Note: the PDK is modified. The flow below ran on ASAP7 with modified .lib files, in which the cells' delays, pin capacitances and power were randomly rescaled. The results are therefore not those of the original ASAP7. The other PDK files (.lef, .gds, wire RC) are unchanged.

<file path="config.mk">
export PLATFORM = asap7
export DESIGN_NAME = tacometro_pulsos_flat
export DESIGN_NICKNAME = d
export VERILOG_FILES = /design/src/rtl/tacometro_pulsos_if.sv /design/src/rtl/tacometro_pulsos.sv /design/src/flat_wrapper.sv
export SDC_FILE = /design/constraint.sdc
export NUM_CORES = 1
export LEC_CHECK = 0
export BC_NLDM_LIB_FILES = /design/modified/asap7sc7p5t_AO_RVT_FF_nldm_211120.lib /design/modified/asap7sc7p5t_INVBUF_RVT_FF_nldm_220122.lib /design/modified/asap7sc7p5t_OA_RVT_FF_nldm_211120.lib /design/modified/asap7sc7p5t_SIMPLE_RVT_FF_nldm_211120.lib /design/modified/asap7sc7p5t_SEQ_RVT_FF_nldm_220123.lib
export BUFFER_PORTS_ARGS = -buffer_cell BUFx4_ASAP7_75t_R
export CORE_UTILIZATION = 59
export CORNER = BC
export DETAILED_ROUTE_END_ITERATION = 8
export PLACE_DENSITY = 0.81
export SKIP_CTS_REPAIR_TIMING = 1
export SLEW_MARGIN = 20
export SYNTH_ARGS = -nofsm -noshare
export SYNTH_HDL_FRONTEND = slang
export SYNTH_SLANG_ARGS = --single-unit
</file>
<file path="constraint.sdc">
# times in ps, capacitances in fF
create_clock -name clk_in -period 276 [get_ports clk_in]
set_input_delay 0 -clock clk_in [delete_from_list [all_inputs] [get_ports clk_in]]
set_output_delay 0 -clock clk_in [all_outputs]
set_load 2 [all_outputs]
</file>
<file path="src/rtl/tacometro_pulsos_if.sv">
// Tachometer measurement bus: enable/gate/sensor inputs and count results.
// Ports: en, gate_stb, sensor_in (master -> slave);
//        count_out, count_valid, overflow, measuring (slave -> master).
interface tacometro_pulsos_if #(
  parameter int CNT_W = 16
);
  logic             en;
  logic             gate_stb;
  logic             sensor_in;
  logic [CNT_W-1:0] count_out;
  logic             count_valid;
  logic             overflow;
  logic             measuring;

  // master: controller that drives the window and reads results
  modport master (
    output en, gate_stb, sensor_in,
    input  count_out, count_valid, overflow, measuring
  );

  // slave: the tachometer itself
  modport slave (
    input  en, gate_stb, sensor_in,
    output count_out, count_valid, overflow, measuring
  );
endinterface

</file>
<file path="src/rtl/tacometro_pulsos.sv">
// Counts debounced rising edges of an async sensor per gate window, publishes count once per window.
// Latency: count_valid one cycle after gate_stb; sensor edge to filtered level 2+DEB_CYCLES cycles.
// Backpressure: none; count_valid is a 1-cycle pulse the consumer must sample on that cycle.
// Ports: clk_in, rst (sync, active-high); bus (slave modport): en, gate_stb, sensor_in in;
//        count_out, count_valid, overflow, measuring out.
module tacometro_pulsos #(
  parameter int CNT_W      = 16,
  parameter int DEB_CYCLES = 4,
  parameter int DEB_W      = 8
) (
  input  logic              clk_in,
  input  logic              rst,
  tacometro_pulsos_if.slave bus
);

  typedef enum logic {
    WAIT_GATE = 1'b0,
    MEASURE   = 1'b1
  } state_t;

  localparam logic [CNT_W-1:0] CNT_MAX  = '1;
  localparam logic [DEB_W-1:0] DEB_LAST = DEB_W'(DEB_CYCLES - 1);

  // synchronizer + debounce
  logic             sync1_q, sync1_d;
  logic             sync2_q, sync2_d;
  logic             filt_q, filt_d;
  logic             filt_dly_q, filt_dly_d;
  logic [DEB_W-1:0] deb_cnt_q, deb_cnt_d;
  logic             evt;

  // measurement FSM and results
  state_t           state_q, state_d;
  logic [CNT_W-1:0] cnt_q, cnt_d;
  logic             ovf_acc_q, ovf_acc_d;
  logic [CNT_W-1:0] count_out_q, count_out_d;
  logic             count_valid_q, count_valid_d;
  logic             overflow_q, overflow_d;
  logic             measuring_q, measuring_d;

  logic [CNT_W-1:0] cnt_inc;
  logic             sat_now;

  always_comb begin
    sync1_d    = bus.sensor_in;
    sync2_d    = sync1_q;
    filt_d     = filt_q;
    filt_dly_d = filt_q;
    deb_cnt_d  = '0;
    // The filtered level only follows sync2 after DEB_CYCLES consecutive disagreeing cycles.
    if (sync2_q != filt_q) begin
      if (deb_cnt_q == DEB_LAST) begin
        filt_d    = sync2_q;
        deb_cnt_d = '0;
      end else begin
        deb_cnt_d = deb_cnt_q + DEB_W'(1);
      end
    end
  end

  assign evt = filt_q & ~filt_dly_q;

  always_comb begin
    // Count including this cycle's event, saturating at the maximum.
    sat_now = evt && (cnt_q == CNT_MAX);
    cnt_inc = (evt && (cnt_q != CNT_MAX)) ? cnt_q + CNT_W'(1) : cnt_q;

    state_d       = state_q;
    cnt_d         = cnt_q;
    ovf_acc_d     = ovf_acc_q;
    count_out_d   = count_out_q;
    overflow_d    = overflow_q;
    count_valid_d = 1'b0;

    if (!bus.en) begin
      // Disable aborts the window in any state; published results hold.
      state_d   = WAIT_GATE;
      cnt_d     = '0;
      ovf_acc_d = 1'b0;
    end else if (state_q == WAIT_GATE) begin
      cnt_d     = '0;
      ovf_acc_d = 1'b0;
      if (bus.gate_stb) begin
        state_d = MEASURE;
      end
    end else begin
      if (bus.gate_stb) begin
        // An event on the gate cycle belongs to the window being closed.
        count_out_d   = cnt_inc;
        overflow_d    = ovf_acc_q | sat_now;
        count_valid_d = 1'b1;
        cnt_d         = '0;
        ovf_acc_d     = 1'b0;
      end else begin
        cnt_d     = cnt_inc;
        ovf_acc_d = ovf_acc_q | sat_now;
      end
    end

    measuring_d = (state_d == MEASURE);
  end

  always_ff @(posedge clk_in) begin
    if (rst) begin
      sync1_q       <= 1'b0;
      sync2_q       <= 1'b0;
      filt_q        <= 1'b0;
      filt_dly_q    <= 1'b0;
      deb_cnt_q     <= '0;
      state_q       <= WAIT_GATE;
      cnt_q         <= '0;
      ovf_acc_q     <= 1'b0;
      count_out_q   <= '0;
      count_valid_q <= 1'b0;
      overflow_q    <= 1'b0;
      measuring_q   <= 1'b0;
    end else begin
      sync1_q       <= sync1_d;
      sync2_q       <= sync2_d;
      filt_q        <= filt_d;
      filt_dly_q    <= filt_dly_d;
      deb_cnt_q     <= deb_cnt_d;
      state_q       <= state_d;
      cnt_q         <= cnt_d;
      ovf_acc_q     <= ovf_acc_d;
      count_out_q   <= count_out_d;
      count_valid_q <= count_valid_d;
      overflow_q    <= overflow_d;
      measuring_q   <= measuring_d;
    end
  end

  assign bus.count_out   = count_out_q;
  assign bus.count_valid = count_valid_q;
  assign bus.overflow    = overflow_q;
  assign bus.measuring   = measuring_q;

endmodule

</file>
<file path="src/flat_wrapper.sv">
// flat-port wrapper written by rule: the top's interface ports become plain ports
module tacometro_pulsos_flat 
#(
  parameter int CNT_W      = 16,
  parameter int DEB_CYCLES = 4,
  parameter int DEB_W      = 8
)
  (clk_in, rst, bus_en, bus_gate_stb, bus_sensor_in, bus_count_out, bus_count_valid, bus_overflow, bus_measuring);
  tacometro_pulsos_if #(.CNT_W(CNT_W)) bus_i ();
  input  logic clk_in;
  input  logic rst;
  input wire logic [$bits(bus_i.en)-1:0] bus_en;
  input wire logic [$bits(bus_i.gate_stb)-1:0] bus_gate_stb;
  input wire logic [$bits(bus_i.sensor_in)-1:0] bus_sensor_in;
  output wire logic [$bits(bus_i.count_out)-1:0] bus_count_out;
  output wire logic [$bits(bus_i.count_valid)-1:0] bus_count_valid;
  output wire logic [$bits(bus_i.overflow)-1:0] bus_overflow;
  output wire logic [$bits(bus_i.measuring)-1:0] bus_measuring;
  assign bus_i.en = bus_en;
  assign bus_i.gate_stb = bus_gate_stb;
  assign bus_i.sensor_in = bus_sensor_in;
  assign bus_count_out = bus_i.count_out;
  assign bus_count_valid = bus_i.count_valid;
  assign bus_overflow = bus_i.overflow;
  assign bus_measuring = bus_i.measuring;
  tacometro_pulsos #(.CNT_W(CNT_W), .DEB_CYCLES(DEB_CYCLES), .DEB_W(DEB_W)) u_core (.clk_in(clk_in), .rst(rst), .bus(bus_i));
endmodule
</file>
<file path="asap7_excerpts/config.mk">
# Excerpt of asap7/config.mk
# A value set with ?= is a default, which the design's own settings replace.
export DONT_USE_CELLS          = *x1p*_ASAP7* *xp*_ASAP7*
export DONT_USE_CELLS          += SDF* ICG*
export IO_PLACER_H             ?= M4
export IO_PLACER_V             ?= M5
export MIN_ROUTING_LAYER       ?= M2
export MIN_CLK_ROUTING_LAYER   ?= M4
export MAX_ROUTING_LAYER       ?= M7
</file>
<file path="asap7_excerpts/tech.lef">
# Excerpt of asap7/lef/asap7_tech_1x_201209.lef
LAYER M1
  TYPE ROUTING ;
  DIRECTION VERTICAL ;
  PITCH 0.036 ;
  WIDTH 0.018 ;
END M1
LAYER M2
  TYPE ROUTING ;
  DIRECTION HORIZONTAL ;
  WIDTH 0.018 ;
  PITCH 0.045 0.036 ;
END M2
LAYER M3
  TYPE ROUTING ;
  DIRECTION VERTICAL ;
  PITCH 0.036 ;
  WIDTH 0.018 ;
END M3
LAYER M4
  TYPE ROUTING ;
  DIRECTION HORIZONTAL ;
  PITCH 0.048 ;
  WIDTH 0.024 ;
END M4
LAYER M5
  TYPE ROUTING ;
  DIRECTION VERTICAL ;
  PITCH 0.048 ;
  WIDTH 0.024 ;
END M5
LAYER M6
  TYPE ROUTING ;
  DIRECTION HORIZONTAL ;
  PITCH 0.064 ;
  WIDTH 0.032 ;
END M6
LAYER M7
  TYPE ROUTING ;
  DIRECTION VERTICAL ;
  PITCH 0.064 ;
  WIDTH 0.032 ;
  TYPE ROUTING ;
  DIRECTION VERTICAL ;
END M7
# Excerpt of asap7/lef/asap7sc7p5t_28_R_1x_220121a.lef
SITE asap7sc7p5t
  CLASS CORE ;
  SIZE 0.054 BY 0.270 ;
END asap7sc7p5t
</file>
<file path="asap7_excerpts/setRC.tcl">
# Excerpt of asap7/setRC.tcl
# Resistance in kohm and capacitance in fF, per um of wire. Final timing uses extracted values instead.
set_layer_rc -layer M2 -resistance 4.62311E-02 -capacitance 1.84542E-01
set_layer_rc -layer M3 -resistance 3.63251E-02 -capacitance 1.53955E-01
set_layer_rc -layer M4 -resistance 2.03083E-02 -capacitance 1.89434E-01
set_layer_rc -layer M5 -resistance 1.93005E-02 -capacitance 1.71593E-01
set_layer_rc -layer M6 -resistance 1.18619E-02 -capacitance 1.76146E-01
set_layer_rc -layer M7 -resistance 1.25311E-02 -capacitance 1.47030E-01
set_wire_rc -signal -resistance 3.23151E-02 -capacitance 1.73323E-01
set_wire_rc -clock -resistance 5.13971E-02 -capacitance 1.44549E-01
</file>
<file path="asap7_excerpts/modified/cells.lib">
/* modified .lib (not the original values) */
/* An excerpt, not the whole library; the values are the modified ones that the flow read. It holds,
   for a selection of cell families, the type with the most instances after synthesis of run 1. Some
   cells of the worst setup path after synthesis of run 1 are included. Some of that path's arcs
   have their delay table, with only the index points near the path's slews and loads. Where several
   tables fit an arc's edges, the slowest sets its delay; tables that set no delay on this path are
   left out. Further tables are examples, with their first few index points only. All files have the
   units and conditions of the first. Everything else is left out. */
/* /design/modified/asap7sc7p5t_AO_RVT_FF_nldm_211120.lib (modified) */
library (asap7sc7p5t_AO_RVT_FF_nldm_211120) {
  delay_model : table_lookup;
  capacitive_load_unit (1,ff);
  leakage_power_unit : "1pW";
  time_unit : "1ps";
  voltage_unit : "1V";
  nom_voltage : 0.77;
  lu_table_template (delay_template_7x7_x1) {
    variable_1 : input_net_transition;
    variable_2 : total_output_net_capacitance;
  }
  cell (AO32x1_ASAP7_75t_R) {
    area : 0.11664;
    leakage_power () {
      value : 68.0814;
    }
    pin (Y) {
      direction : output;
      function : "(A1 * A2 * A3) + (B1 * B2)";
      timing () {
        related_pin : "B2";
        timing_sense : positive_unate;
        timing_type : combinational;
        when : "(A1 * A2 * !A3 * B1)";
        cell_fall (delay_template_7x7_x1) {
          index_1 ("5, 10, 20");
          index_2 ("0.72, 1.44, 2.88");
          values ( \
            "30.7952, 34.4365, 40.4925", \
            "32.8757, 36.5313, 42.5724", \
            "37.4918, 41.1175, 47.1883" \
          );
        }
      }
    }
    pin (A1) {
      direction : input;
      capacitance : 0.533696;
    }
    pin (A2) {
      direction : input;
      capacitance : 0.450948;
    }
    pin (A3) {
      direction : input;
      capacitance : 0.49675;
    }
    pin (B1) {
      direction : input;
      capacitance : 0.466473;
    }
    pin (B2) {
      direction : input;
      capacitance : 0.425365;
    }
  }
}
/* /design/modified/asap7sc7p5t_INVBUF_RVT_FF_nldm_220122.lib (modified) */
library (asap7sc7p5t_INVBUF_RVT_FF_nldm_211120) {
  lu_table_template (delay_template_7x7_x1) {
    variable_1 : input_net_transition;
    variable_2 : total_output_net_capacitance;
  }
  cell (BUFx2_ASAP7_75t_R) {
    area : 0.0729;
    leakage_power () {
      value : 132.207;
    }
    pin (Y) {
      direction : output;
      function : "A";
    }
    pin (A) {
      direction : input;
      capacitance : 0.617435;
    }
  }
  cell (BUFx6f_ASAP7_75t_R) {
    area : 0.1458;
    pin (Y) {
      direction : output;
      function : "A";
      timing () {
        related_pin : "A";
        timing_sense : positive_unate;
        timing_type : combinational;
        cell_fall (delay_template_7x7_x1) {
          index_1 ("5, 10, 20");
          index_2 ("2.88, 5.76");
          values ( \
            "16.5602, 18.8761", \
            "18.9784, 21.2774", \
            "23.3457, 25.6803" \
          );
        }
      }
    }
    pin (A) {
      direction : input;
      capacitance : 1.42648;
    }
  }
  cell (INVx1_ASAP7_75t_R) {
    area : 0.04374;
    leakage_power () {
      value : 45.0104;
    }
    pin (Y) {
      direction : output;
      function : "!A";
      timing () {
        related_pin : "A";
        timing_sense : negative_unate;
        timing_type : combinational;
        cell_rise (delay_template_7x7_x1) {
          index_1 ("5, 10");
          index_2 ("0.72, 1.44, 2.88");
          values ( \
            "4.16993, 5.75549, 8.86027", \
            "5.35659, 7.10565, 10.1964" \
          );
        }
      }
    }
    pin (A) {
      direction : input;
      capacitance : 0.622182;
    }
  }
}
/* /design/modified/asap7sc7p5t_OA_RVT_FF_nldm_211120.lib (modified) */
library (asap7sc7p5t_OA_RVT_FF_nldm_211120) {
  lu_table_template (delay_template_7x7_x1) {
    variable_1 : input_net_transition;
    variable_2 : total_output_net_capacitance;
  }
  cell (OAI21x1_ASAP7_75t_R) {
    area : 0.11664;
    leakage_power () {
      value : 93.4061;
    }
    pin (Y) {
      direction : output;
      function : "(!A1 * !A2) + (!B)";
      timing () {
        related_pin : "A1";
        timing_sense : negative_unate;
        timing_type : combinational;
        cell_rise (delay_template_7x7_x1) {
          index_1 ("5, 10, 20");
          index_2 ("0.72, 1.44, 2.88");
          values ( \
            "6.70921, 8.39524, 11.6574", \
            "8.03398, 9.69355, 12.9657", \
            "10.2449, 12.2976, 15.8026" \
          );
        }
      }
    }
    pin (A1) {
      direction : input;
      capacitance : 0.966584;
    }
    pin (A2) {
      direction : input;
      capacitance : 0.841558;
    }
    pin (B) {
      direction : input;
      capacitance : 1.07553;
    }
  }
}
/* /design/modified/asap7sc7p5t_SIMPLE_RVT_FF_nldm_211120.lib (modified) */
library (asap7sc7p5t_SIMPLE_RVT_FF_nldm_250407) {
  lu_table_template (delay_template_7x7) {
    variable_1 : input_net_transition;
    variable_2 : total_output_net_capacitance;
  }
  power_lut_template (power_template_7x7) {
    variable_1 : input_transition_time;
    variable_2 : total_output_net_capacitance;
  }
  cell (AND2x4_ASAP7_75t_R) {
    area : 0.1458;
    pin (Y) {
      direction : output;
      function : "(A * B)";
      timing () {
        related_pin : "A";
        timing_sense : positive_unate;
        timing_type : combinational;
        cell_fall (delay_template_7x7) {
          index_1 ("5, 10, 20");
          index_2 ("2.88, 5.76, 11.52");
          values ( \
            "19.8379, 22.9392, 28.2445", \
            "22.1989, 25.3008, 30.6092", \
            "26.7904, 29.8899, 35.2037" \
          );
        }
      }
    }
    pin (A) {
      direction : input;
      capacitance : 0.868783;
    }
    pin (B) {
      direction : input;
      capacitance : 0.837221;
    }
  }
  cell (AND3x1_ASAP7_75t_R) {
    area : 0.08748;
    cell_leakage_power : 64.4823;
    leakage_power () {
      value : 64.4823;
    }
    pin (Y) {
      direction : output;
      function : "(A * B * C)";
      internal_power () {
        related_pin : "C";
        rise_power (power_template_7x7) {
          index_1 ("5, 10, 20");
          index_2 ("0.72, 1.44");
          values ( \
            "0.278836, 0.286408", \
            "0.270614, 0.278105", \
            "0.262986, 0.267886" \
          );
        }
      }
    }
    pin (A) {
      direction : input;
      capacitance : 0.503058;
    }
    pin (B) {
      direction : input;
      capacitance : 0.471584;
    }
    pin (C) {
      direction : input;
      capacitance : 0.496971;
    }
  }
  cell (NAND2x1_ASAP7_75t_R) {
    area : 0.08748;
    cell_leakage_power : 76.6739;
    leakage_power () {
      value : 76.6739;
    }
    pin (Y) {
      direction : output;
      function : "(!A) + (!B)";
      timing () {
        related_pin : "A";
        timing_sense : negative_unate;
        timing_type : combinational;
        cell_rise (delay_template_7x7) {
          index_1 ("5, 10");
          index_2 ("0.72, 1.44");
          values ( \
            "8.91818, 11.2208", \
            "10.8031, 13.1194" \
          );
        }
      }
    }
    pin (A) {
      direction : input;
      capacitance : 1.11135;
    }
    pin (B) {
      direction : input;
      capacitance : 1.11297;
    }
  }
  cell (NOR2x1_ASAP7_75t_R) {
    area : 0.08748;
    cell_leakage_power : 55.5062;
    leakage_power () {
      value : 55.5062;
    }
    pin (Y) {
      direction : output;
      function : "(!A * !B)";
      timing () {
        related_pin : "A";
        timing_sense : negative_unate;
        timing_type : combinational;
        cell_rise (delay_template_7x7) {
          index_1 ("5, 10");
          index_2 ("0.72, 1.44");
          values ( \
            "6.52121, 8.33682", \
            "7.69256, 9.56612" \
          );
        }
      }
    }
    pin (A) {
      direction : input;
      capacitance : 0.969602;
    }
    pin (B) {
      direction : input;
      capacitance : 0.982729;
    }
  }
  cell (OR2x2_ASAP7_75t_R) {
    area : 0.08748;
    pin (Y) {
      direction : output;
      function : "(A) + (B)";
      timing () {
        related_pin : "B";
        timing_sense : positive_unate;
        timing_type : combinational;
        cell_fall (delay_template_7x7) {
          index_1 ("10, 20, 40");
          index_2 ("1.44, 2.88, 5.76");
          values ( \
            "14.704, 16.7389, 20.1415", \
            "17.2183, 19.2417, 22.6522", \
            "21.0453, 23.1426, 26.6156" \
          );
        }
      }
    }
    pin (A) {
      direction : input;
      capacitance : 0.453554;
    }
    pin (B) {
      direction : input;
      capacitance : 0.451913;
    }
  }
  cell (OR3x1_ASAP7_75t_R) {
    area : 0.08748;
    cell_leakage_power : 105.57;
    leakage_power () {
      value : 105.57;
    }
    pin (Y) {
      direction : output;
      function : "(A) + (B) + (C)";
      timing () {
        related_pin : "A";
        timing_sense : positive_unate;
        timing_type : combinational;
        cell_fall (delay_template_7x7) {
          index_1 ("20, 40");
          index_2 ("1.44, 2.88");
          values ( \
            "20.4443, 23.9799", \
            "24.2132, 27.8399" \
          );
        }
      }
      internal_power () {
        related_pin : "C";
        rise_power (power_template_7x7) {
          index_1 ("5, 10, 20");
          index_2 ("0.72, 1.44");
          values ( \
            "0.232409, 0.240015", \
            "0.226623, 0.232671", \
            "0.221196, 0.226604" \
          );
        }
      }
    }
    pin (A) {
      direction : input;
      capacitance : 0.516419;
    }
    pin (B) {
      direction : input;
      capacitance : 0.484418;
    }
    pin (C) {
      direction : input;
      capacitance : 0.510552;
    }
  }
  cell (OR5x1_ASAP7_75t_R) {
    area : 0.11664;
    pin (Y) {
      direction : output;
      function : "(A) + (B) + (C) + (D) + (E)";
      timing () {
        related_pin : "D";
        timing_sense : positive_unate;
        timing_type : combinational;
        cell_fall (delay_template_7x7) {
          index_1 ("10, 20");
          index_2 ("0.72, 1.44, 2.88");
          values ( \
            "26.5175, 29.1541, 33.4234", \
            "27.8897, 30.5262, 34.7932" \
          );
        }
      }
    }
    pin (A) {
      direction : input;
      capacitance : 0.448199;
    }
    pin (B) {
      direction : input;
      capacitance : 0.412758;
    }
    pin (C) {
      direction : input;
      capacitance : 0.411174;
    }
    pin (D) {
      direction : input;
      capacitance : 0.411495;
    }
    pin (E) {
      direction : input;
      capacitance : 0.443703;
    }
  }
  cell (XNOR2x2_ASAP7_75t_R) {
    area : 0.16038;
    cell_leakage_power : 166.714;
    leakage_power () {
      value : 166.714;
    }
    pin (Y) {
      direction : output;
      function : "(A * B) + (!A * !B)";
      timing () {
        related_pin : "A";
        timing_sense : non_unate;
        timing_type : combinational;
        cell_rise (delay_template_7x7) {
          index_1 ("5, 10, 20");
          index_2 ("1.44, 2.88, 5.76");
          values ( \
            "23.2235, 25.763, 30.3223", \
            "24.5176, 27.0631, 31.6178", \
            "26.7824, 29.3247, 33.8912" \
          );
        }
      }
    }
    pin (A) {
      direction : input;
      capacitance : 0.909082;
    }
    pin (B) {
      direction : input;
      capacitance : 0.852046;
    }
  }
}
/* /design/modified/asap7sc7p5t_SEQ_RVT_FF_nldm_220123.lib (modified) */
library (asap7sc7p5t_SEQ_RVT_FF_nldm_220123) {
  lu_table_template (delay_template_7x7) {
    variable_1 : input_net_transition;
    variable_2 : total_output_net_capacitance;
  }
  power_lut_template (passive_power_template_7x1) {
    variable_1 : input_transition_time;
  }
  cell (DFFHQNx1_ASAP7_75t_R) {
    area : 0.2916;
    leakage_power () {
      value : 162.754;
    }
    pin (QN) {
      direction : output;
      function : "IQN";
      timing () {
        related_pin : "CLK";
        timing_sense : non_unate;
        timing_type : rising_edge;
        cell_fall (delay_template_7x7) {
          index_1 ("5, 10");
          index_2 ("2.88, 5.76");
          values ( \
            "48.6316, 58.9978", \
            "50.4211, 60.7862" \
          );
        }
      }
    }
    pin (CLK) {
      direction : input;
      capacitance : 0.568991;
      internal_power () {
        when : "(!D * !QN)";
        fall_power (passive_power_template_7x1) {
          index_1 ("5, 10");
          values ( \
            "0.532855, 0.528554" \
          );
        }
      }
    }
    pin (D) {
      direction : input;
      capacitance : 0.677272;
    }
    ff (IQN,IQNN) {
      clocked_on : "CLK";
      next_state : "!D";
    }
  }
}
</file>
# results with the modified .lib
Cells and area after synthesis of run 1, for the excerpt's cell types

Cells by type:

| library cell                  | number | total area (sq um) |
|---|---|---|
| DFFHQNx1                      | 48     | 13.997 |
| INVx1                         | 34     | 1.487 |
| OR3x1                         | 24     | 2.100 |
| AND3x1                        | 18     | 1.575 |
| NOR2x1                        | 13     | 1.137 |
| NAND2x1                       | 11     | 0.962 |
| BUFx2                         | 11     | 0.802 |
| OR2x2                         | 10     | 0.875 |
| OAI21x1                       | 7      | 0.816 |
| AO32x1                        | 6      | 0.700 |
| XNOR2x2                       | 4      | 0.642 |
| OR5x1                         | 3      | 0.350 |
| AND2x4                        | 2      | 0.292 |
| BUFx6f                        | 1      | 0.146 |
| types not in the excerpt (15) | 59     | 6.765 |
| total                         | 251    | 32.645 |

Slew, load and delay along the worst setup path after synthesis of run 1

No wires, ideal clock.

Kind: register to register
Clock arrival at the launching flip-flop: 0.0 ps

Arcs:

| library cell | arc       | edges        | input transition (ps) | load capacitance (fF) | cell delay (ps) | arrival at the output (ps) |
|---|---|---|---|---|---|---|
| DFFHQNx1     | CLK to QN | rise to fall | 0.0                   | 4.86                  | 54.0            | 54.0 |
| OR3x1        | A to Y    | fall to fall | 39.8                  | 2.13                  | 25.9            | 79.9 |
| OR5x1        | D to Y    | fall to fall | 13.4                  | 1.42                  | 29.6            | 109.4 |
| BUFx6f       | A to Y    | fall to fall | 12.8                  | 5.46                  | 22.3            | 131.7 |
| OR2x2        | B to Y    | fall to fall | 11.6                  | 2.16                  | 16.1            | 147.8 |
| AND2x4       | A to Y    | fall to fall | 8.3                   | 0.42                  | 18.7            | 166.6 |
| AO32x1       | B2 to Y   | fall to fall | 5.8                   | 0.67                  | 30.9            | 197.5 |

Data arrival time: 197.5 ps
Required time: 262.5 ps
Setup slack: 65.1 ps

# results with the modified .lib
==> key figures, run 1 <==
Run status
  • Outcome: finished, final reports clean

Global routing
  • Largest net degree at the start of global routing: 18
  • All-Layer GR Usage: 7.338%
  • Wire length of the first global-routing pass: 851 microns
  • Overflow after GRT: 0
  • Vias in the first global route: 1989

Yosys
  • Cell variety after synth: 29
  • Synthesized area per cell: 0.1301 sq um
  • Largest area contributor in the netlist: DFFHQNx1
  • Top-area cell type share of the netlist area: 42.88%
  • Syn. warnings: 1
  • Netlist area before placement: 32.65 sq um
  • Top post-synthesis cells by area: DFFHQNx1 (43%), OR3x1 (6.4%), AND3x1 (4.8%), INVx1 (4.6%), NOR3x1 (3.9%)
  • Post-Syn Instances: roughly 250
  • Synthesized flop and latch total: 48
  • Net Count, Synth: 256
  • Post-synthesis sequential area ratio: 42.88%

STA
  • Final WS setup: 59.42 ps
  • Max-slew headroom: 74.82%
  • Setup TNS after final layout: 0 ps
  • Final Setup Violations: 0
  • Fmax: about 4600 MHz
  • RSZ-0062 raised after global routing: false
  • Final Hold Vio Count: 0
  • Final period demand of the worst path: 216.6 ps
  • Fin crit share: 78.47%
  • Max-slew violations: 0
  • Clk_skew: 6.540 ps
  • Min Hold Slack: 8.569 ps
  • Worst-Margin Slew: 80.58 ps

Layout
  • Area Overhead vs Synth: 13.40%
  • Fraction of layout cells with a size suffix above 1: 30.25%
  • Net count, final: roughly 290
  • Antenna Cells: 0
  • Fill count: between 200 and 300

Power and ir drop
  • Static Leakage: 26.59 nW
  • Final Total Pwr: 320.3 uW
  • Pwr/cell area: 8652 nW/um^2
  • Worst-case vdd ir drop: 0.002873 V

Setup path
  • Worst Setup Path Type: reg -> reg
  • CP arrival: around 270 ps
  • Max incr delay on CP: 55 ps
  • Crit path max-delay family: simple AND/OR/NAND/NOR gates
  • Largest fanout on the critical path: 8
  • Crit path top cell by count: AND3x1
  • Critical Path Source Type: flop
  • Critical path buffer and inverter count: 2
  • Worst setup EP type: flop
  • Worst path cell trace: INVx1 > AND3x1 > BUFx3 > AND3x1 > AO221x1
  • Crit-path slowest cell: DFFHQNx1
  • CP required: 326 ps

Floorplanning
  • Die extent in x: 9.438 microns
  • Die H: around 9.4 microns
  • Ports: 24
  • # rows: 27
  • Initial Util: 60.53%
  • Core area: 53.93 sq um
  • Die area: 89.08 sq um

Placement
  • RePlAce Congestion: 0.5185
  • DPL Wire Length: between 300 and 400 microns
  • Port bufs: 23
  • Place WS: 65.02 ps

Detailed routing
  • DR iter-0 viols: 38
  • M2 WL: between 200 and 250 microns
  • Vias: between 2000 and 2500
  • Final antenna-violating net count: 0
  • Via/cell ratio: around 6.5
  • M4 wire length: 43 microns
  • Avg WL per Cell: 1.576 microns
  • WL final: between 500 and 600 microns
  • Total iterations of the first detailed-routing run: 3
  • M3 wire len: 253 microns
  • Drt drc: 0

CTS
  • CTS Buf Count: 5
  • Clock Pin Slew Worst Setup and Hold Paths: 48 ps
  • CTS sink count: 48
  • Max Root-Sink Buffers: 2
  • CTS root buf: BUFx2
  • CTS tree: done
  • Clock latency at the later pin of the worst-skew pair: 63 ps
  • CTS H-tree depth: 2

Worst hold path
  • Worst hold path type: in -> reg

Job
  • Max cap viols: 0
==> worst min-delay path: stages <==
cell and delay [ps]:
BUFx2 14, BUFx4 25, BUFx2 20, OR4x1 18
NOR3x1 10
==> synthesized netlist by cell type <==
master     n
DFFHQNx1  48
INVx1     34
OR3x1     24
AND3x1    18
AND2x2    13
NOR2x1    13
BUFx2     11
NAND2x1   11
OR2x2     10
NOR3x1     8
AND4x1     7
OAI21x1    7
OR4x1      7
AO32x1     6
OA211x2    6
OA21x2     5
AOI21x1    4
XNOR2x2    4
OR5x1      3
AND2x4     2
AO21x1     2
AND5x1     1
AO221x1    1
AO22x1     1
AOI221x1   1
BUFx3      1
BUFx6f     1
OA31x2     1
XOR2x2     1
==> cell usage in the layout, fill, tap and decap left out, types with 2 or more instances in the layout <==
cell type	synthesis	layout
AND2x4	2	2
OR3x1	24	24
OAI21x1	7	7
NOR2x1	13	13
BUFx2	11	17
OA211x2	6	6
BUFx4	0	23
DFFHQNx1	48	48
AO32x1	6	6
AND4x1	7	7
AND2x2	13	13
NAND2x1	11	11
NOR3x1	8	8
OR4x1	7	7
OR2x2	10	10
AO21x1	2	2
OR5x1	3	3
AND3x1	18	18
OA21x2	5	5
XNOR2x2	4	4
AOI21x1	4	4
INVx1	34	34
==> state kept, by name (all words and copies together), names as in the netlist <==
register,flops
u_core.bus.overflow,1
u_core.filt_dly_d,1
u_core.state_q,1
u_core.bus.count_out,16
u_core.filt_dly_q,1
u_core.sync1_q,1
u_core.bus.count_valid,1
u_core.ovf_acc_q,1
u_core.cnt_q,16
u_core.sync2_q,1
u_core.deb_cnt_q,8
==> stage by stage <==
step	cells	utilization [%]	area (sq um)
after floorplan	251	-	32.64
after global placement	316	66.04	35.62
after detailed placement	316	66.04	35.62
after CTS	324	67.15	36.22
after global routing	335	68.64	37.02
final	335	68.64	37.02
==> logic make-up after synthesis <==
group,after synthesis,synth area share [%]
AOI/OAI and AO/OA,34,12.46
xor gates and xnor gates,5,2.456
buffers and inverters,47,7.727
DFF,48,42.88
and+or+nand+nor,117,34.48
==> worst paths after layout <==
check,startpoint,endpoint,slack (ps),cells after the start
worst max-delay path,u_core.state_q$_SDFF_PP0_,u_core.bus.count_out[13]$_SDFFE_PP0P_,59,5
worst min-delay path,bus_gate_stb,u_core.cnt_q[11]$_SDFF_PP0_,9,5
worst max register to register,u_core.state_q$_SDFF_PP0_,u_core.bus.count_out[13]$_SDFFE_PP0P_,59,5
worst min register to register,u_core.sync1_q$_SDFF_PP0_,u_core.sync2_q$_SDFF_PP0_,40,1
==> layout make-up <==
type	count	area [sq um]	share of cell area [%]
multi-input combinational	156	16.13	43.56
sequential	48	14.00	37.81
timing repair buffer	35	3.237	8.744
tap	54	1.575	4.254
inverter	34	1.487	4.017
clock buffer	6	0.4374	1.182
clock inverter	2	0.1604	0.4332
==> layer usage <==
| layer | track usage, % | part of all wire (%) | up-vias |
|---|---|---|---|
| M3 | 14.30 | 48 | 95 |
| M2 | 16.98 | 42 | 1141 |
| M5 | 1.885 | 1.5 | 0 |
| M4 | 2.544 | 8.1 | 14 |
| M6 | 0 | 0 | 0 |
| M1 | - | - | 911 |
| M7 | 0 | 0 | - |
==> where the power goes <==
part	internal (mW)	switching [mW]
clock network	0.0221	0.0914
registers	0.192	0.000977
logic	0.00518	0.00835
total	0.220	0.101
Note: power is estimated with default switching activity, not from simulation.
==> run 2, diff against run 1 <==
clock period = 225 ps   (was 276 ps; I/O delays follow)
# results with the modified .lib
==> run 2 against run 1 <==
  * Clock power increased by 27%
  * Power increased by 24%
  * Largest power group unchanged
  * Non-clock buffer count increased by 7
  * Critical path depth unchanged
  * Combinational power increased by 25%
  * Register-to-register slack got worse by 42 ps
  * Final cell count increased by 2.1%
  * Critical path type unchanged
==> key figures, run 2 (same netlist as run 1, synthesis figures left out) <==
Setup path
  • Worst Setup Path Type: reg -> reg
  • Internal reg-to-reg setup slack: 18 ps (-42 ps)
  • CP required: 274 ps (-51 ps)
  • CP arrival: 257 ps (-10 ps)
  • Reg-to-reg startpoint: u_core.cnt_q[1]$_SDFF_PP0_
  • Critical Path Source Type: flop
  • Crit path to: u_core.bus.count_out[10]$_SDFFE_PP0P_
  • Critical Path Source: u_core.cnt_q[1]$_SDFF_PP0_
  • R2R cell count: 5 (unchanged)
  • R2R Path End: u_core.bus.count_out[10]$_SDFFE_PP0P_
  • Worst setup EP type: flop
  • Largest fanout on the critical path: 8 (unchanged)

Worst hold path
  • Hold Path Cell Cnt: 5 (unchanged)
  • Worst hold path type: in -> reg

Job
  • Max cap viols: 0 (unchanged)

Power and ir drop
  • Sequential share of power: 59.6% (-0.7 points)
  • Combinational power share: 4.3% (about the same)
  • Pwr/cell area: 10570 nW/um^2 (+22%)
  • Static Leakage: 28.11 nW (+5.7%)
  • NetSw: 128.2 uW (+27%)
  • Switch share: 32.20% (+0.76 points)
  • Int Power: 269.9 uW (+23%)
  • Clk network pwr share: 36.1% (+0.7 points)
  • Worst-case vdd ir drop: 0.002682 V (-6.6%)

CTS
  • Clock Pin Slew Worst Setup and Hold Paths: 50 ps (+3 ps)
  • CTS H-tree depth: 2 (unchanged)
  • CTS root buf: BUFx2
  • Clock latency at the later pin of the worst-skew pair: 63 ps (about the same)
  • CTS Buf Count: 5 (unchanged)
  • CTS sink count: 48 (unchanged)
  • Max Root-Sink Buffers: 2 (unchanged)
  • CTS tree: done

Floorplanning
  • Core area: 53.93 sq um (unchanged)
  • Die H: 9.438 microns (unchanged)
  • Die extent in x: 9.438 microns (unchanged)
  • Initial Util: 60.53% (unchanged)
  • Die area: 89.08 sq um (unchanged)
  • Ports: 24 (unchanged)
  • # rows: 27 (unchanged)

Detailed routing
  • Vias: 2218 (+2.6%)
  • Drt drc: 0 (unchanged)
  • M4 wire length: 46 microns (+7.0%)
  • M3 wire len: 254 microns (+0.40%)
  • Total iterations of the first detailed-routing run: 4 (+1)
  • Final antenna-violating net count: 0 (unchanged)
  • WL final: 533 microns (+0.95%)
  • Avg WL per Cell: 1.558 microns (-1.1%)
  • Via/cell ratio: 6.485 (+0.54%)
  • DR iter-0 viols: 43 (+13%)
  • M2 WL: 221 microns (-0.45%)

STA
  • Setup TNS after final layout: 0 ps (unchanged)
  • Max-slew headroom: 74.23% (-0.59 points)
  • Fin crit share: 92.04% (+14 points)
  • Worst-Margin Slew: 82.47 ps (+1.891 ps)
  • Final Hold Vio Count: 0 (unchanged)
  • Final Setup Violations: 0 (unchanged)
  • Final WS setup: 17.91 ps (-41.51 ps)
  • RSZ-0062 raised after global routing: false
  • Fmax: 4829 MHz (+4.6%)
  • Final period demand of the worst path: 207.1 ps (-9.490 ps)
  • Clk_skew: 6.083 ps (-0.4568 ps)
  • Max-slew violations: 0 (unchanged)

Layout
  • Area Overhead vs Synth: 15.41%
  • Antenna Cells: 0 (unchanged)
  • Commonest non-fill, non-tap cells in the layout: DFFHQNx1 (48), INVx1 (34), OR3x1 (24)
  • Fill count: 296 (+1.0%)
  • Fraction of layout cells with a size suffix above 1: 31.94% (+1.7 points)
  • Commonest non-fill, non-tap cell in the layout: DFFHQNx1
  • Net count, final: 292 (+2.5%)
  • Register area: 14.00 sq um (unchanged)
  • Multi-input logic area: 16.13 sq um (unchanged)
  • Design area: 37.67 sq um (+1.8%)

Placement
  • Placed Area: 36.32 sq um (+2.0%)
  • Port bufs: 23 (unchanged)
  • RePlAce Congestion: 0.5141 (-0.85%)
  • Place WS: 27.34 ps (-37.68 ps)
  • DPL Wire Length: 389.8 microns (+6.0%)

Global routing
  • Wire length of the first global-routing pass: 863 microns (+1.4%)
  • All-Layer GR Usage: 7.461% (+0.12 points)
  • Vias in the first global route: 1981 (-0.40%)
  • Overflow after GRT: 0 (unchanged)
  • Largest net degree at the start of global routing: 18 (unchanged)

Run status
  • Outcome: finished, final reports clean
==> run 2: worst min path at each step <==
stage,startpoint,to,slack (ps)
final,rst,u_core.bus.count_out[3]$_SDFFE_PP0P_,6
after CTS,bus_sensor_in,u_core.sync1_q$_SDFF_PP0_,-42
after global routing,rst,u_core.bus.count_out[12]$_SDFFE_PP0P_,4
after floorplan,bus_sensor_in,u_core.sync1_q$_SDFF_PP0_,5
after detailed placement,bus_sensor_in,u_core.sync1_q$_SDFF_PP0_,31
after global placement,bus_sensor_in,u_core.sync1_q$_SDFF_PP0_,31
==> run 2: area by class of cell <==
type                       count  area share (%)
inverter                      34           3.947
clock inverter                 3          0.6966
tap                           54           4.180
clock buffer                   5          0.9675
timing repair buffer          42           10.26
sequential                    48           37.15
multi-input combinational    156           42.80
==> run 2: worst max-delay path, cell delays in order, from the launching register on <==
cell and delay, ps:
DFFHQNx1 59, OR3x1 25, OR5x1 42, OR3x1 25, NAND2x1 13, AO32x1 29
==> run 2: layer usage <==
metal | track usage [%] | part of all wire [%] | vias to the layer above
M7 | 0 | 0 | -
M6 | 0 | 0 | 0
M5 | 2.223 | 1.9 | 0
M4 | 2.313 | 8.6 | 13
M3 | 14.69 | 48 | 98
M2 | 17.01 | 41 | 1182
M1 | - | - | 925
==> run 2: power by group through the flow <==
stage / registers, mW / clock network (mW) / logic (mW)
global placement: 0.245 / 0 / 0.0141
CTS: 0.237 / 0.147 / 0.0142
detailed placement: 0.245 / 0 / 0.0142
finish: 0.237 / 0.144 / 0.0170
global route: 0.238 / 0.153 / 0.0178
floorplan: 0.245 / 0 / 0.00978
==> run 2: metrics by stage <==
step           hold WS [ps]  power [mW]  cells  util [%]
2_1_floorplan         5.248      0.2545    251         -
3_3_place_gp          30.85      0.2590    324     67.34
3_5_place_dp          31.17      0.2591    324     67.34
4_1_cts              -41.93      0.3983    332     68.51
5_1_grt               4.196      0.4088    342     69.86
6_report              5.911      0.3981    342     69.86
==> run 3, diff against run 2 <==
CORE_UTILIZATION = 53   (was 59)
GPL_ROUTABILITY_DRIVEN = 0   (was not set)
PLACE_DENSITY = 0.77   (was 0.81)
clock period = 190 ps   (was 225 ps; I/O delays follow)
# results with the modified .lib
==> run 3 against run 2 <==
  * The flow now finishes with violations (negative setup slack)
  * Cell area rose by 9.5%
  * Core utilization rose by 0.31 points
  * Via count rose by 6.4%
  * First-iteration DRC count fell by 23%
  * Sequential power rose by 19%
  * Sequential share of layout area fell by 3.1 points
  * Final cell count rose by 8.8%
  * Critical path type unchanged
  * Largest power group unchanged
==> key figures, run 3 (same netlist as run 1, synthesis figures left out) <==
Layout
  • Area Overhead vs Synth: 26.35%
  • Net count, final: 320 (+9.6%)
  • Multi-input logic area: 16.59 sq um (+2.9%)
  • Antenna Cells: 0 (unchanged)
  • Fill count: 311 (+5.1%)
  • Fraction of layout cells with a size suffix above 1: 40.51% (+8.6 points)
  • Final std cells w/o fill: 372 (+8.8%)
  • Register area: 14.03 sq um (+0.21%)
  • Commonest non-fill, non-tap cells in the layout: DFFHQNx1 (46), INVx1 (34), BUFx3 (33)
  • Commonest non-fill, non-tap cell in the layout: DFFHQNx1

STA
  • Clk_skew: 6.506 ps (+0.4227 ps)
  • Worst-Margin Slew: 53.92 ps (-28.56 ps)
  • Final Setup Violations: 17 (+17)
  • Max-slew violations: 0 (unchanged)
  • RSZ-0062 raised after global routing: true
  • Fin crit share: 105.5% (+13 points)
  • Fmax: 4988 MHz (+3.3%)
  • Max-slew headroom: 83.15% (+8.9 points)
  • Final WS setup: -10.47 ps (-28.38 ps)
  • Final period demand of the worst path: 200.5 ps (-6.619 ps)
  • Final Hold Vio Count: 0 (unchanged)
  • Setup TNS after final layout: -77.64 ps (-77.64 ps)
  • Min Hold Slack: 3.781 ps (-2.130 ps)

CTS
  • Clock latency at the later pin of the worst-skew pair: 64 ps (about the same)
  • Clock Pin Slew Worst Setup and Hold Paths: 51 ps (about the same)
  • CTS H-tree depth: 2 (unchanged)
  • CTS tree: done
  • CTS sink count: 48 (unchanged)
  • CTS Buf Count: 5 (unchanged)
  • Max Root-Sink Buffers: 2 (unchanged)
  • CTS root buf: BUFx2

Setup path
  • Critical Path Source Type: flop
  • R2R Path End: u_core.bus.count_out[10]$_SDFFE_PP0P_
  • Internal reg-to-reg setup slack: -10 ps (-28 ps)
  • Largest fanout on the critical path: 8 (unchanged)
  • Reg-to-reg startpoint: u_core.cnt_q[0]$_SDFF_PP0_
  • CP arrival: 250 ps (-7 ps)
  • Worst setup EP type: flop
  • CP required: 240 ps (-35 ps)
  • Worst Setup Path Type: reg -> reg
  • R2R cell count: 5 (unchanged)

Worst hold path
  • HP Start: rst
  • Worst hold path type: in -> reg
  • Hold Path Sink: u_core.bus.count_out[12]$_SDFFE_PP0P_
  • Hold Path Cell Cnt: 5 (unchanged)

Detailed routing
  • Vias: 2360 (+6.4%)
  • Via/cell ratio: 6.344 (-2.2%)
  • Total iterations of the first detailed-routing run: 3 (-1)
  • Drt drc: 0 (unchanged)
  • DR iter-0 viols: 33 (-23%)
  • Final antenna-violating net count: 0 (unchanged)
  • WL final: 579 microns (+8.6%)
  • Avg WL per Cell: 1.556 microns (-0.13%)

Floorplanning
  • Initial Util: 55.53% (-5.0 points)
  • Die extent in x: 9.848 microns (+4.3%)
  • Die area: 96.98 sq um (+8.9%)
  • Ports: 24 (unchanged)
  • Die H: 9.848 microns (+4.3%)
  • # rows: 28 (+3.7%)
  • Core area: 58.79 sq um (+9.0%)

Placement
  • Inst Count DP: 347 (+7.1%)
  • DPL Wire Length: 426.4 microns (+9.4%)
  • Port bufs: 23 (unchanged)

Run status
  • Failing checks: negative setup slack
  • Outcome: finished with violations

Power and ir drop
  • Static Leakage: 36.37 nW (+29%)
  • Worst-case vdd ir drop: 0.003989 V (+49%)
  • Final Total Pwr: 514.9 uW (+29%)
  • Pwr/cell area: 12480 nW/um^2 (+18%)

Job
  • Max cap viols: 0 (unchanged)

Global routing
  • Largest net degree at the start of global routing: 17 (-1)
  • Wire length of the first global-routing pass: 950 microns (+10%)
  • All-Layer GR Usage: 7.378% (-0.083 points)
  • Vias in the first global route: 2174 (+9.7%)
  • Overflow after GRT: 0 (unchanged)
[run 3: cell count changes in the layout (fill, tap and decap cells not counted), sizes merged]
cell	previous run	this run
INV	37	36
BUF	47	76
[run 3: routing by layer]
metal | wire, microns | track usage, %
M7 | 0 | 0
M6 | 0 | 0
M5 | 8 | 1.778
M4 | 48 | 2.414
M3 | 283 | 14.95
M2 | 239 | 16.62
[run 3: worst max path at each step]
stage / cells past startpoint / slack (ps) / to / from
finish: 5 / -10 / u_core.bus.count_out[10]$_SDFFE_PP0P_ / u_core.cnt_q[0]$_SDFF_PP0_
global route: 5 / -14 / u_core.bus.count_out[10]$_SDFFE_PP0P_ / u_core.cnt_q[0]$_SDFF_PP0_
CTS: 5 / -12 / u_core.bus.count_out[10]$_SDFFE_PP0P_ / u_core.cnt_q[1]$_SDFF_PP0_
detailed placement: 5 / -6 / u_core.bus.count_out[0]$_SDFFE_PP0P_ / u_core.cnt_q[8]$_SDFF_PP0_
global placement: 5 / -4 / u_core.bus.count_out[0]$_SDFFE_PP0P_ / u_core.cnt_q[8]$_SDFF_PP0_
floorplan: 6 / -18 / u_core.bus.count_out[7]$_SDFFE_PP0P_ / u_core.cnt_q[5]$_SDFF_PP0_
[run 3: through the flow]
step                      cell area, sq um  utilization [%]  setup slack (ps)
final                                41.25            70.16            -10.47
after global routing                 41.25            70.16            -13.90
after CTS                            39.26            66.79            -11.90
after detailed placement             38.30            65.15            -5.921
after global placement               38.30            65.15            -3.663
after floorplan                      32.73                -            -17.59
[run 3: worst max-delay path, cell delays in order, from the launching register on]
cell and delay, ps:
DFFHQNx1 58, OR3x1 23, OR5x2 41, OR3x1 23, NAND2x1 12, AO32x1 28
[run 3: cell type report]
type                       count  share of cell area (%)
clock buffer                   6                   1.944
clock inverter                 2                  0.3888
inverter                      34                   3.606
multi-input combinational    156                   40.23
sequential                    48                   34.01
tap                           56                   3.959
timing repair buffer          70                   15.87
[run 3: power breakdown]
group / switching (mW) / internal [mW]
logic: 0.0129 / 0.00921
clock network: 0.140 / 0.0723
registers: 0.00115 / 0.280
total: 0.154 / 0.361
